### src/rtl/placar_pkg.sv
// Shared types and constants for the scoreboard control path.
// State encoding, point codes and default score geometry.
package placar_pkg;

   typedef enum logic [1:0] {
      IDLE         = 2'd0,
      DEBOUNCE     = 2'd1,
      APPLY        = 2'd2,
      WAIT_RELEASE = 2'd3
   } estado_t;

   localparam logic [1:0] PTS_1 = 2'd1;
   localparam logic [1:0] PTS_2 = 2'd2;
   localparam logic [1:0] PTS_3 = 2'd3;

   localparam int MAX_SCORE = 99;
   localparam int SCORE_W   = 7;

   // 0 unless exactly one button is pressed
   function automatic logic [1:0] codigo(input logic [2:0] b);
      logic [1:0] c;
      c = 2'd0;
      unique case (1'b1)
         (b == 3'b001): c = PTS_1;
         (b == 3'b010): c = PTS_2;
         (b == 3'b100): c = PTS_3;
         default:       c = 2'd0;
      endcase
      return c;
   endfunction

   function automatic logic [2:0] mascara(input logic [1:0] c);
      logic [2:0] m;
      m = 3'b000;
      unique case (1'b1)
         (c == PTS_1): m = 3'b001;
         (c == PTS_2): m = 3'b010;
         (c == PTS_3): m = 3'b100;
         default:      m = 3'b000;
      endcase
      return m;
   endfunction

endpackage

### src/rtl/controle_placar_if.sv
// Button/switch inputs and score outputs of the scoreboard controller.
// BUZINA_EN adds the buzina output.
interface controle_placar_if #(
   parameter int SCORE_W = 7
);
   logic               btn_a_n;
   logic               btn_b_n;
   logic               btn_c_n;
   logic               sw_sub;
   logic               sw_team;
   logic               clr_placar;
   logic [SCORE_W-1:0] score_t0;
   logic [SCORE_W-1:0] score_t1;
   logic [SCORE_W-1:0] score_sel;
   logic [1:0]         pontos;
   logic               atualizou;
   logic               erro;
`ifdef BUZINA_EN
   logic               buzina;

   modport master (
      output btn_a_n, btn_b_n, btn_c_n, sw_sub, sw_team, clr_placar,
      input  score_t0, score_t1, score_sel, pontos, atualizou, erro,
      input  buzina
   );
   modport slave (
      input  btn_a_n, btn_b_n, btn_c_n, sw_sub, sw_team, clr_placar,
      output score_t0, score_t1, score_sel, pontos, atualizou, erro,
      output buzina
   );
`else
   modport master (
      output btn_a_n, btn_b_n, btn_c_n, sw_sub, sw_team, clr_placar,
      input  score_t0, score_t1, score_sel, pontos, atualizou, erro
   );
   modport slave (
      input  btn_a_n, btn_b_n, btn_c_n, sw_sub, sw_team, clr_placar,
      output score_t0, score_t1, score_sel, pontos, atualizou, erro
   );
`endif
endinterface

### src/rtl/controle_placar_sincronizador.sv
// Two-flop synchronizer for the three point buttons.
// Converts active-low raw inputs to active-high.
module sincronizador_botoes (
   input  logic       clk,
   input  logic       reset,
   input  logic [2:0] btn_n,
   output logic [2:0] btn
);
   logic [2:0] s1;

   always_ff @(posedge clk or posedge reset) begin
      if (reset) begin
         s1  <= 3'b000;
         btn <= 3'b000;
      end else begin
         s1  <= ~btn_n;
         btn <= s1;
      end
   end
endmodule

### src/rtl/controle_placar.sv
// Scoreboard control: debounce, score registers, accept/reject.
// Optional buzzer output when BUZINA_EN is defined.
module controle_placar
   import placar_pkg::*;
#(
   parameter int DEBOUNCE_CYCLES = 50000,
   parameter int MAX_SCORE       = placar_pkg::MAX_SCORE,
   parameter int SCORE_W         = placar_pkg::SCORE_W
) (
   input logic              clk,
   input logic              reset,
   controle_placar_if.slave bus
);
   localparam logic [1:0] S_IDLE  = IDLE;
   localparam logic [1:0] S_DEB   = DEBOUNCE;
   localparam logic [1:0] S_APPLY = APPLY;
   localparam logic [1:0] S_WAIT  = WAIT_RELEASE;
   localparam int         CNT_W   = $clog2(DEBOUNCE_CYCLES + 1);
   localparam logic [CNT_W-1:0] LAST = CNT_W'(DEBOUNCE_CYCLES - 1);

   logic [2:0]         btn;
   logic [1:0]         estado;
   logic [CNT_W-1:0]   cnt;
   logic [1:0]         cod;
   logic [1:0]         pontos_q;
   logic [SCORE_W-1:0] t0;
   logic [SCORE_W-1:0] t1;
   logic               atu;
   logic               err;

   logic [SCORE_W-1:0] cur;
   logic [SCORE_W:0]   soma;
   logic [SCORE_W-1:0] novo;
   logic               rejeita;

   sincronizador_botoes u_sinc (
      .clk   (clk),
      .reset (reset),
      .btn_n ({bus.btn_c_n, bus.btn_b_n, bus.btn_a_n}),
      .btn   (btn)
   );

   always_comb begin
      cur  = bus.sw_team ? t1 : t0;
      soma = {1'b0, cur} + (SCORE_W+1)'(cod);
      if (bus.sw_sub) begin
         rejeita = SCORE_W'(cod) > cur;
         novo    = cur - SCORE_W'(cod);
      end else begin
         rejeita = soma > (SCORE_W+1)'(MAX_SCORE);
         novo    = soma[SCORE_W-1:0];
      end
   end

   always_ff @(posedge clk or posedge reset) begin
      if (reset) begin
         estado   <= S_IDLE;
         cnt      <= '0;
         cod      <= 2'd0;
         pontos_q <= 2'd0;
         t0       <= '0;
         t1       <= '0;
         atu      <= 1'b0;
         err      <= 1'b0;
      end else begin
         atu <= 1'b0;
         err <= 1'b0;
         unique case (estado)
            S_IDLE: begin
               if (codigo(btn) != 2'd0) begin
                  cod    <= codigo(btn);
                  cnt    <= '0;
                  estado <= S_DEB;
               end
            end
            S_DEB: begin
               if (btn != mascara(cod))
                  estado <= S_IDLE;
               else if (cnt == LAST)
                  estado <= S_APPLY;
               else
                  cnt <= cnt + 1'b1;
            end
            S_APPLY: begin
               estado <= S_WAIT;
               if (!bus.clr_placar) begin
                  if (rejeita) begin
                     err <= 1'b1;
                  end else begin
                     atu      <= 1'b1;
                     pontos_q <= cod;
                     if (bus.sw_team) t1 <= novo;
                     else             t0 <= novo;
                  end
               end
            end
            S_WAIT: begin
               if (btn == 3'b000) estado <= S_IDLE;
            end
            default: estado <= S_IDLE;
         endcase
         // clear overrides any update made in the same cycle
         if (bus.clr_placar) begin
            t0       <= '0;
            t1       <= '0;
            pontos_q <= 2'd0;
         end
      end
   end

   assign bus.score_t0  = t0;
   assign bus.score_t1  = t1;
   assign bus.score_sel = bus.sw_team ? t1 : t0;
   assign bus.pontos    = pontos_q;
   assign bus.atualizou = atu;
   assign bus.erro      = err;

`ifdef BUZINA_EN
   localparam int BUZINA_CYCLES = 25_000_000;
   logic [24:0] buz_cnt;

   always_ff @(posedge clk or posedge reset) begin
      if (reset)
         buz_cnt <= '0;
      else if (err)
         buz_cnt <= 25'(BUZINA_CYCLES);
      else if (buz_cnt != '0)
         buz_cnt <= buz_cnt - 1'b1;
   end

   assign bus.buzina = buz_cnt != '0;
`endif
endmodule

### src/flat_wrapper.sv
// flat-port wrapper written by rule: the top's interface ports become plain ports
module controle_placar_flat import placar_pkg::*;
#(
   parameter int DEBOUNCE_CYCLES = 50000,
   parameter int MAX_SCORE       = placar_pkg::MAX_SCORE,
   parameter int SCORE_W         = placar_pkg::SCORE_W
)
  (clk, reset, bus_btn_a_n, bus_btn_b_n, bus_btn_c_n, bus_sw_sub, bus_sw_team, bus_clr_placar, bus_score_t0, bus_score_t1, bus_score_sel, bus_pontos, bus_atualizou, bus_erro);
  controle_placar_if #(.SCORE_W(SCORE_W)) bus_i ();
  input logic clk;
  input logic reset;
  input wire logic [$bits(bus_i.btn_a_n)-1:0] bus_btn_a_n;
  input wire logic [$bits(bus_i.btn_b_n)-1:0] bus_btn_b_n;
  input wire logic [$bits(bus_i.btn_c_n)-1:0] bus_btn_c_n;
  input wire logic [$bits(bus_i.sw_sub)-1:0] bus_sw_sub;
  input wire logic [$bits(bus_i.sw_team)-1:0] bus_sw_team;
  input wire logic [$bits(bus_i.clr_placar)-1:0] bus_clr_placar;
  output wire logic [$bits(bus_i.score_t0)-1:0] bus_score_t0;
  output wire logic [$bits(bus_i.score_t1)-1:0] bus_score_t1;
  output wire logic [$bits(bus_i.score_sel)-1:0] bus_score_sel;
  output wire logic [$bits(bus_i.pontos)-1:0] bus_pontos;
  output wire logic [$bits(bus_i.atualizou)-1:0] bus_atualizou;
  output wire logic [$bits(bus_i.erro)-1:0] bus_erro;
  assign bus_i.btn_a_n = bus_btn_a_n;
  assign bus_i.btn_b_n = bus_btn_b_n;
  assign bus_i.btn_c_n = bus_btn_c_n;
  assign bus_i.sw_sub = bus_sw_sub;
  assign bus_i.sw_team = bus_sw_team;
  assign bus_i.clr_placar = bus_clr_placar;
  assign bus_score_t0 = bus_i.score_t0;
  assign bus_score_t1 = bus_i.score_t1;
  assign bus_score_sel = bus_i.score_sel;
  assign bus_pontos = bus_i.pontos;
  assign bus_atualizou = bus_i.atualizou;
  assign bus_erro = bus_i.erro;
  controle_placar #(.DEBOUNCE_CYCLES(DEBOUNCE_CYCLES), .MAX_SCORE(MAX_SCORE), .SCORE_W(SCORE_W)) u_core (.clk(clk), .reset(reset), .bus(bus_i));
endmodule
### config.mk
export PLATFORM = ihp-sg13g2
export DESIGN_NAME = controle_placar_flat
export DESIGN_NICKNAME = d
export VERILOG_FILES = /design/src/rtl/placar_pkg.sv /design/src/rtl/controle_placar_if.sv /design/src/rtl/controle_placar_sincronizador.sv /design/src/rtl/controle_placar.sv /design/src/flat_wrapper.sv
export SDC_FILE = /design/constraint.sdc
export NUM_CORES = 1
export LEC_CHECK = 0
export ABC_CLOCK_PERIOD_IN_PS = 1600
export BUFFER_PORTS_ARGS = -buffer_cell sg13g2_buf_2
export CORE_AREA = 35 35 162 165
export CTS_CLUSTER_SIZE = 6
export DETAILED_ROUTE_END_ITERATION = 8
export DIE_AREA = 0 0 197 200
export GPL_TIMING_DRIVEN = 0
export PLACE_DENSITY = 0.54
export SYNTH_ARGS = -nofsm -noshare
export SYNTH_HDL_FRONTEND = slang
export SYNTH_HIERARCHICAL = 1
export SYNTH_SLANG_ARGS = --single-unit
export TNS_END_PERCENT = 20
### constraint.sdc
create_clock -name clk -period 1.6 [get_ports clk]
set_input_delay 0.16 -clock clk [delete_from_list [all_inputs] [get_ports clk]]
set_output_delay 0.16 -clock clk [all_outputs]
set_load 0.05 [all_outputs]
==> results of run 1 <==
==> worst reg2reg max path: stages, from the launching register on <==
cell and delay [ns]:
dfrbpq_1 0.19, buf_2 0.09, buf_2 0.13, mux2_1 0.18, a221oi_1 0.09, a22oi_1 0.14, buf_1 0.12, buf_2 0.13
nor4_1 0.20, xnor2_1 0.13, nor2_1 0.05
==> cell families (layout without fill, tap and decap cells) <==
kind of cell	after synthesis	after routing	synth area share
and+or+nand+nor	132	132	0.2461
DFF	44	44	0.4533
AOI/OAI and AO/OA	42	42	0.09688
buffers and inverters	37	105	0.05494
muxes	27	27	0.1030
xor gates and xnor gates	15	15	0.04579
==> area by class of cell <==
class | count | area share
plain buffers | 13 | 0.02242
clock buffers | 9 | 0.02409
clock inverters | 4 | 0.004015
inverters | 24 | 0.02576
multi-input cells | 216 | 0.4399
flip-flops and latches | 44 | 0.3978
repair buffers | 55 | 0.08598
==> what timing repair did <==
action,in CTS,in global routing
gates resized for setup,2,9
endpoints found under the setup margin,17,24
pin swaps,1,8
hold buffers,0,0
setup buffers,1,4
==> sequential cells by signal, summed over array words and instances (netlist names) <==
name,count
u_core/bus.score_t1,7
u_core/cod,2
u_core/cnt,16
u_core/bus.atualizou,1
u_core/bus.score_t0,7
u_core/estado,2
u_core/u_sinc/s1,3
u_core/bus.pontos,2
u_core/bus.erro,1
u_core/u_sinc/btn,3
==> power breakdown <==
group          total [uW]  internal (uW)  switching (uW)
sequential           1580           1550            21.8
clock                 468            214             253
combinational         462            164             297
==> layer usage <==
metal	GRT usage	share of wire	vias to the layer above
Metal1	-	-	1197
Metal4	0	0.026	0
Metal5	0	0	-
Metal2	0.08099	0.52	1031
Metal3	0.05583	0.46	38
==> synthesized netlist by cell type (6+ instances only) <==
cell type	instances	area, um2
a21oi_1	12	108.9
nor2_1	43	312.1
o21ai_1	11	99.79
nand2_1	15	108.9
nor3_1	11	99.79
buf_1	9	65.32
nor4_1	14	152.4
xnor2_1	15	217.7
mux2_1	27	489.9
and2_1	6	54.43
nand3_1	6	54.43
dfrbpq_1	44	2156
nor2b_1	17	154.2
a221oi_1	8	116.1
inv_1	19	103.4
==> stage by stage <==
stage	power (uW)	hold slack (ns)
floorplan	1892	0.1836
global placement	1986	0.1843
detailed placement	2030	0.1842
CTS	2509	0.01689
global route	2621	0.001964
finish	2506	0.03212
==> final timing paths <==
kind | startpoint | endpoint | slack, ns | cells past startpoint
worst max-delay path | u_core/cod[0]$_DFFE_PP0P_ | u_core/cnt[1]$_DFFE_PP0P_ | 0.03 | 10
worst min-delay path | bus_btn_c_n | u_core/u_sinc/s1[2]$_DFF_PP0_ | 0.03 | 2
worst max register to register | u_core/cod[0]$_DFFE_PP0P_ | u_core/cnt[1]$_DFFE_PP0P_ | 0.03 | 10
worst min register to register | u_core/u_sinc/s1[0]$_DFF_PP0_ | u_core/u_sinc/btn[0]$_DFF_PP0_ | 0.20 | 0
max in group asynchronous | reset | u_core/cnt[0]$_DFFE_PP0P_ | 0.61 | 5
min in group asynchronous | reset | u_core/u_sinc/s1[2]$_DFF_PP0_ | 0.18 | 2
==> qor.yml, run 1 <==
cells_and_area:
  multi_input_area_um2: 2386
  design_area_um2: 5423
  area_growth_pct: 14.04
  fill_cells: 1044
  drive_gt1_frac: 0.1836
  fin_nets: 371
  stdcell_count: 365
  n_antenna_cell: 0
  finish.utilization: 0.3431
  seqCellArea_um2: 2157
  final_common_cell: "dfrbpq_1"
  final_cell_mix: "43 x dfrbpq_1, 42 x nor2_1, 39 x buf_2"
place:
  gp_congestion: 0.4984
  port_buffers: 31
  dpl_worst_slack_ns: -0.2046
  place_inst: 347
  dp_hpwl_mm: 7.481
  place_area_um2: 5176
synth:
  synthCells: 297
  synth_cell_types: 31
  synth_seq_area_share: 0.4533
  yosys_warnings: 5
  syn_area_um2: 4756
  avgSynthCellArea_um2: 16.01
  ys_ff_latch: 44
  synthesis.nets: 305
  synth_ff_type: "dfrbpq_1"
critical_path:
  path_max_fanout: 8
  end_kind: "flop"
  cp_common_cell: "buf_2"
  worstPathRequired_ns: 1.71
  crit_path_top_delay_cell: "nor4_1"
  slowest_delay_ns: 0.20
  cp-start-kind: "flop"
  worst_path_dominant_cell_family: "buffers and inverters"
  cp_data_arrival_time_ns: 1.68
  crit_buf_inv: 4
  path_cells: "buf_2 > buf_2 > mux2_1 > a221oi_1 > a22oi_1 > buf_1 > buf_2 > nor4_1 > xnor2_1 > nor2_1"
  crit_type: "reg -> reg"
detailed_routing:
  dr.first_iter.drc_count: 68
  wl_metal2_mm: 5.033
  drc: 0
  ant_nets: 0
  viasPerCell: 6.208
  vias: 2266
  wl_per_cell_um: 26.68
  first_pass_iters: 4
  wl_metal4_um: 255
  wl_metal3_mm: 4.449
  drt_wl_total_mm: 9.738
clock_tree:
  cts_buffers: 9
  clk_path_buf_depth: 2
  cts_tree: "done"
  h-tree-depth: 3
  clock_latency_ns: 0.24
  cts.clk_slew.worst_paths_ns: 0.05
  ctsRootBufferMaster: "buf_4"
  clkSinkCount: 44
sta:
  drv_fanout: 0
  clock-skew-final_ns: 0.008680
  period_needed_ns: 1.572
  hold_viol: 0
  post-route-period-util: 0.9822
  setup_violations: 0
  max-slew-margin-rel: 0.8805
  setup_tns_ns: 0
  rsz0062_at_grt: "true"
  slew_violations: 0
  timing.fmax_ghz: 0.6363
  fin_ws_ns: 0.02846
  worst_pin_slew_ns: 0.2996
die:
  pin_count: 33
  die_area_um2: 39400
  die_h_um: 200
  start_util: 0.3008
  tap_cells: 0
  die_w_um: 197
  rows: 33
  core_area_um2: 15810
run:
  drv_cap: 0
worst_hold_path:
  hold_class: "in -> reg"
status:
  status: "finished clean"
global_route:
  track_usage: 0.03354
  grt.overflow.total: 0
  grt_max_degree: 9
  grt_pass1_wl_mm: 15.17
  grt_pass1_vias: 2358
  antenna_found_initial: 0
power:
  ir_drop_uv: 5359
  pwr_density_cell_nw_per_um2: 462.2
  leakagePower_uw: 0.6665
(Power assumes the default switching activity.)
==> run 2, diff against run 1 <==
--- a/config.mk
+++ b/config.mk
@@ -5,12 +5,13 @@
 export SDC_FILE = /design/constraint.sdc
 export NUM_CORES = 1
 export LEC_CHECK = 0
+export ABC_AREA = 1
 export ABC_CLOCK_PERIOD_IN_PS = 1600
 export BUFFER_PORTS_ARGS = -buffer_cell sg13g2_buf_2
-export CORE_AREA = 35 35 162 165
+export CORE_AREA = 35 35 159 162
 export CTS_CLUSTER_SIZE = 6
 export DETAILED_ROUTE_END_ITERATION = 8
-export DIE_AREA = 0 0 197 200
+export DIE_AREA = 0 0 194 197
 export GPL_TIMING_DRIVEN = 0
 export PLACE_DENSITY = 0.54
 export SYNTH_ARGS = -nofsm -noshare
==> run 2 against run 1 <==
Cell area shrank 1.1%. Sequential share of layout area up 0.67 points. Non-clock buffer count is 10 higher. Combinational power increased by 130%. Utilization increased by 1.5 points. Die area shrank 3.0%. Final cell count increased by 9.9%. Sequential power up 15%. Global-route usage hardly changed. Highest routed layer is now Metal5.
==> qor.yml, run 2 <==
sta:
  holdWs_ns: 0.03327  # +0.001151 ns
  slew_violations: 0  # unchanged
  hold_viol: 0  # unchanged
  setup_violations: 0  # unchanged
  timing.fmax_ghz: 0.6401  # +0.60%
  max-slew-margin-rel: 0.8991  # +0.01862
  drv_fanout: 0  # unchanged
  clock-skew-final_ns: 0.005353  # -0.003326 ns
  rsz0062_at_grt: "true"
  worst_pin_slew_ns: 0.2529  # -0.04669 ns
  period_needed_ns: 1.562  # -0.009298 ns
  post-route-period-util: 0.9764  # -0.005811
run:
  drv_cap: 0  # unchanged
synth:
  ys_top_cells_by_count: "44 x dfrbpq_1, 43 x nand2_1, 43 x nand3_1, 36 x inv_1, 26 x nor2_1"
  yosysTopAreaCell: "dfrbpq_1"
  yosys_warnings: 5  # unchanged
  synth_ff_type: "dfrbpq_1"
  synth_top_area_share: 0.4796  # +0.02634
  yosys-top-cells-area: "dfrbpq_1 48%, nand3_1 8.7%, nand2_1 6.9%, inv_1 4.4%, a21oi_1 4.2%"
  avgSynthCellArea_um2: 14.40  # -10%
  synth.mux.area_fraction: 0  # -0.1030
  synth_comb_area_leader: "simple AND/OR/NAND/NOR gates"
  synth-simple-area-share: 0.3492  # +0.1031
  yosys.cell_count.top_type: "dfrbpq_1"
  syn_area_um2: 4494  # -5.5%
  synth_seq_area_share: 0.4796  # +0.02634
  synthCells: 312  # +5.1%
  synth_xor_area_frac: 0.006459  # -0.03933
  ys_ff_latch: 44  # unchanged
  synth_cell_types: 28  # -9.7%
  synth_compound_area_frac: 0.09204  # -0.004842
  synthesis.nets: 320  # +4.9%
worst_hold_path:
  hold_end: "u_core/u_sinc/s1[1]$_DFF_PP0_"
  worstHoldPathCells: 2  # unchanged
  hold_class: "in -> reg"
  min_from: "bus_btn_b_n"
die:
  tap_cells: 0  # unchanged
  pin_count: 33  # unchanged
  rows: 32  # -3.0%
  start_util: 0.3000  # -0.0008251
  die_h_um: 197  # -1.5%
  core_area_um2: 14980  # -5.2%
  die_area_um2: 38220  # -3.0%
  die_w_um: 194  # -1.5%
global_route:
  track_usage: 0.03363  # +0.00008695
  grt_pass1_wl_mm: 14.44  # -4.8%
  grt.overflow.total: 0  # unchanged
  grt_max_degree: 9  # unchanged
  grt_pass1_vias: 2234  # -5.3%
  antenna_found_initial: 0  # unchanged
detailed_routing:
  wl_per_cell_um: 24.09  # -9.7%
  vias: 2373  # +4.7%
  drc: 0  # unchanged
  dr.first_iter.drc_count: 100  # +47%
  viasPerCell: 5.918  # -4.7%
  ant_nets: 0  # unchanged
  first_pass_iters: 4  # unchanged
  drt_wl_total_mm: 9.659  # -0.81%
critical_path:
  r2r-start: "u_core/cnt[0]$_DFFE_PP0P_"
  crit_path_top_delay_cell: "nor4_2"
  r2r-end: "u_core/cnt[15]$_DFFE_PP0P_"
  cp-start-kind: "flop"
  worstPathRequired_ns: 1.71  # about the same
  end_kind: "flop"
  rrSetupSlack_ns: 0.04  # about the same
  crit_type: "reg -> reg"
  path_cells: "nand2_2 > inv_2 > nand3_1 > nor4_2 > nand2_2 > nor3_2 > nand3_1 > nor3_2 > nand2_2 > xnor2_1 > nor2_1"
  rr_worst_depth: 11  # +1
  slowest_delay_ns: 0.23  # +0.03 ns
  cp_data_arrival_time_ns: 1.68  # about the same
  cp_common_cell: "nand2_2"
  path_max_fanout: 4  # -4
cells_and_area:
  drive_gt1_frac: 0.2494  # +0.06581
  largest-register: "u_core/cnt"
  fin_nets: 404  # +8.9%
  final_cell_mix: "43 x nand3_1, 42 x buf_1, 38 x nand2_1"
  largest_register_ffs: 16  # unchanged
  design_area_um2: 5365  # -1.1%
  final_common_cell: "nand3_1"
  area_growth_pct: 19.38
  finish.utilization: 0.3582  # +0.01507
  n_antenna_cell: 0  # unchanged
power:
  pwr_density_cell_nw_per_um2: 625.1  # +35%
  leakagePower_uw: 0.6185  # -7.2%
  ir_drop_uv: 8731  # +63%
place:
  gp_congestion: 0.4931  # -1.1%
  place_area_um2: 4879  # -5.7%
  port_buffers: 31  # unchanged
  dp_hpwl_mm: 7.328  # -2.0%
clock_tree:
  clkSinkCount: 44  # unchanged
  clk_path_buf_depth: 2  # unchanged
  ctsRootBufferMaster: "buf_4"
  clock_latency_ns: 0.23  # about the same
  h-tree-depth: 3  # unchanged
  cts.clk_slew.worst_paths_ns: 0.05  # about the same
  cts_buffers: 9  # unchanged
  cts_tree: "done"
status:
  status: "finished clean"
[run 2: worst max path at each step]
stage / startpoint / endpoint / cells after the start
2_1_floorplan: u_core/bus.score_t0[0]$_DFFE_PP0P_ / u_core/bus.score_t1[4]$_DFFE_PP0P_ / 12
3_3_place_gp: bus_sw_team / u_core/bus.score_t0[5]$_DFFE_PP0P_ / 12
3_5_place_dp: bus_sw_team / u_core/bus.score_t1[0]$_DFFE_PP0P_ / 16
4_1_cts: u_core/cnt[0]$_DFFE_PP0P_ / u_core/cnt[15]$_DFFE_PP0P_ / 11
5_1_grt: u_core/cnt[1]$_DFFE_PP0P_ / u_core/cnt[15]$_DFFE_PP0P_ / 11
6_report: u_core/cnt[0]$_DFFE_PP0P_ / u_core/cnt[15]$_DFFE_PP0P_ / 11
[run 2: report_power, final]
group / switching, uW / total, uW / internal [uW]
Sequential: 90.3 / 1820 / 1730
Combinational: 676 / 1040 / 360
Clock: 260 / 495 / 235
[run 2: layer usage]
| metal | vias up | GRT usage | wire (um) |
|---|---|---|---|
| Metal5 | - | 0 | 33 |
| Metal2 | 1049 | 0.08011 | 4730 |
| Metal3 | 81 | 0.05643 | 4429 |
| Metal1 | 1238 | - | - |
| Metal4 | 5 | 0 | 467 |
[run 2: kinds of logic after synthesis]
family,after synthesis
flip-flops,44
XOR/XNOR,2
buffers and inverters,49
AND/OR/NAND/NOR,175
AO/OA/AOI/OAI,42
[run 2: final cells by class]
type | count | area (um2)
timing repair buffer | 73 | 644.1
fill | 1000 | 9615
clock buffer | 12 | 152.4
sequential | 44 | 2170
inverter | 44 | 264.9
multi-input combinational | 219 | 2043
clock inverter | 4 | 21.77
buffer | 5 | 68.95
[run 2: worst max-delay path: cells and delay by family (launching register included)]
| family | cells | cell delay, ns |
|---|---|---|
| buf+inv | 1 | 0.02 |
| simple gates | 9 | 1.12 |
| flops | 1 | 0.20 |
| xor+xnor | 1 | 0.10 |
[run 2: timing repair]
action | 4_1_cts | 5_1_grt
hold endpoints to repair | 0 | 0
resized for setup | 7 | 16
hold buffers | 0 | 0
setup buffers | 6 | 23
pin swaps | 4 | 17
setup endpoints to repair | 18 | 25
[run 2: per-stage QoR]
step / setup TNS, ns / power, uW / instances / setup WS [ns]
3_3_place_gp: -2.834 / 2779 / 343 / -0.2327
2_1_floorplan: 0 / 2518 / 312 / 0.04668
5_1_grt: -0.7668 / 3514 / 401 / -0.1119
6_report: 0 / 3354 / 401 / 0.03776
3_5_place_dp: -7.161 / 2798 / 356 / -0.5040
4_1_cts: -0.001075 / 3314 / 378 / -0.001075
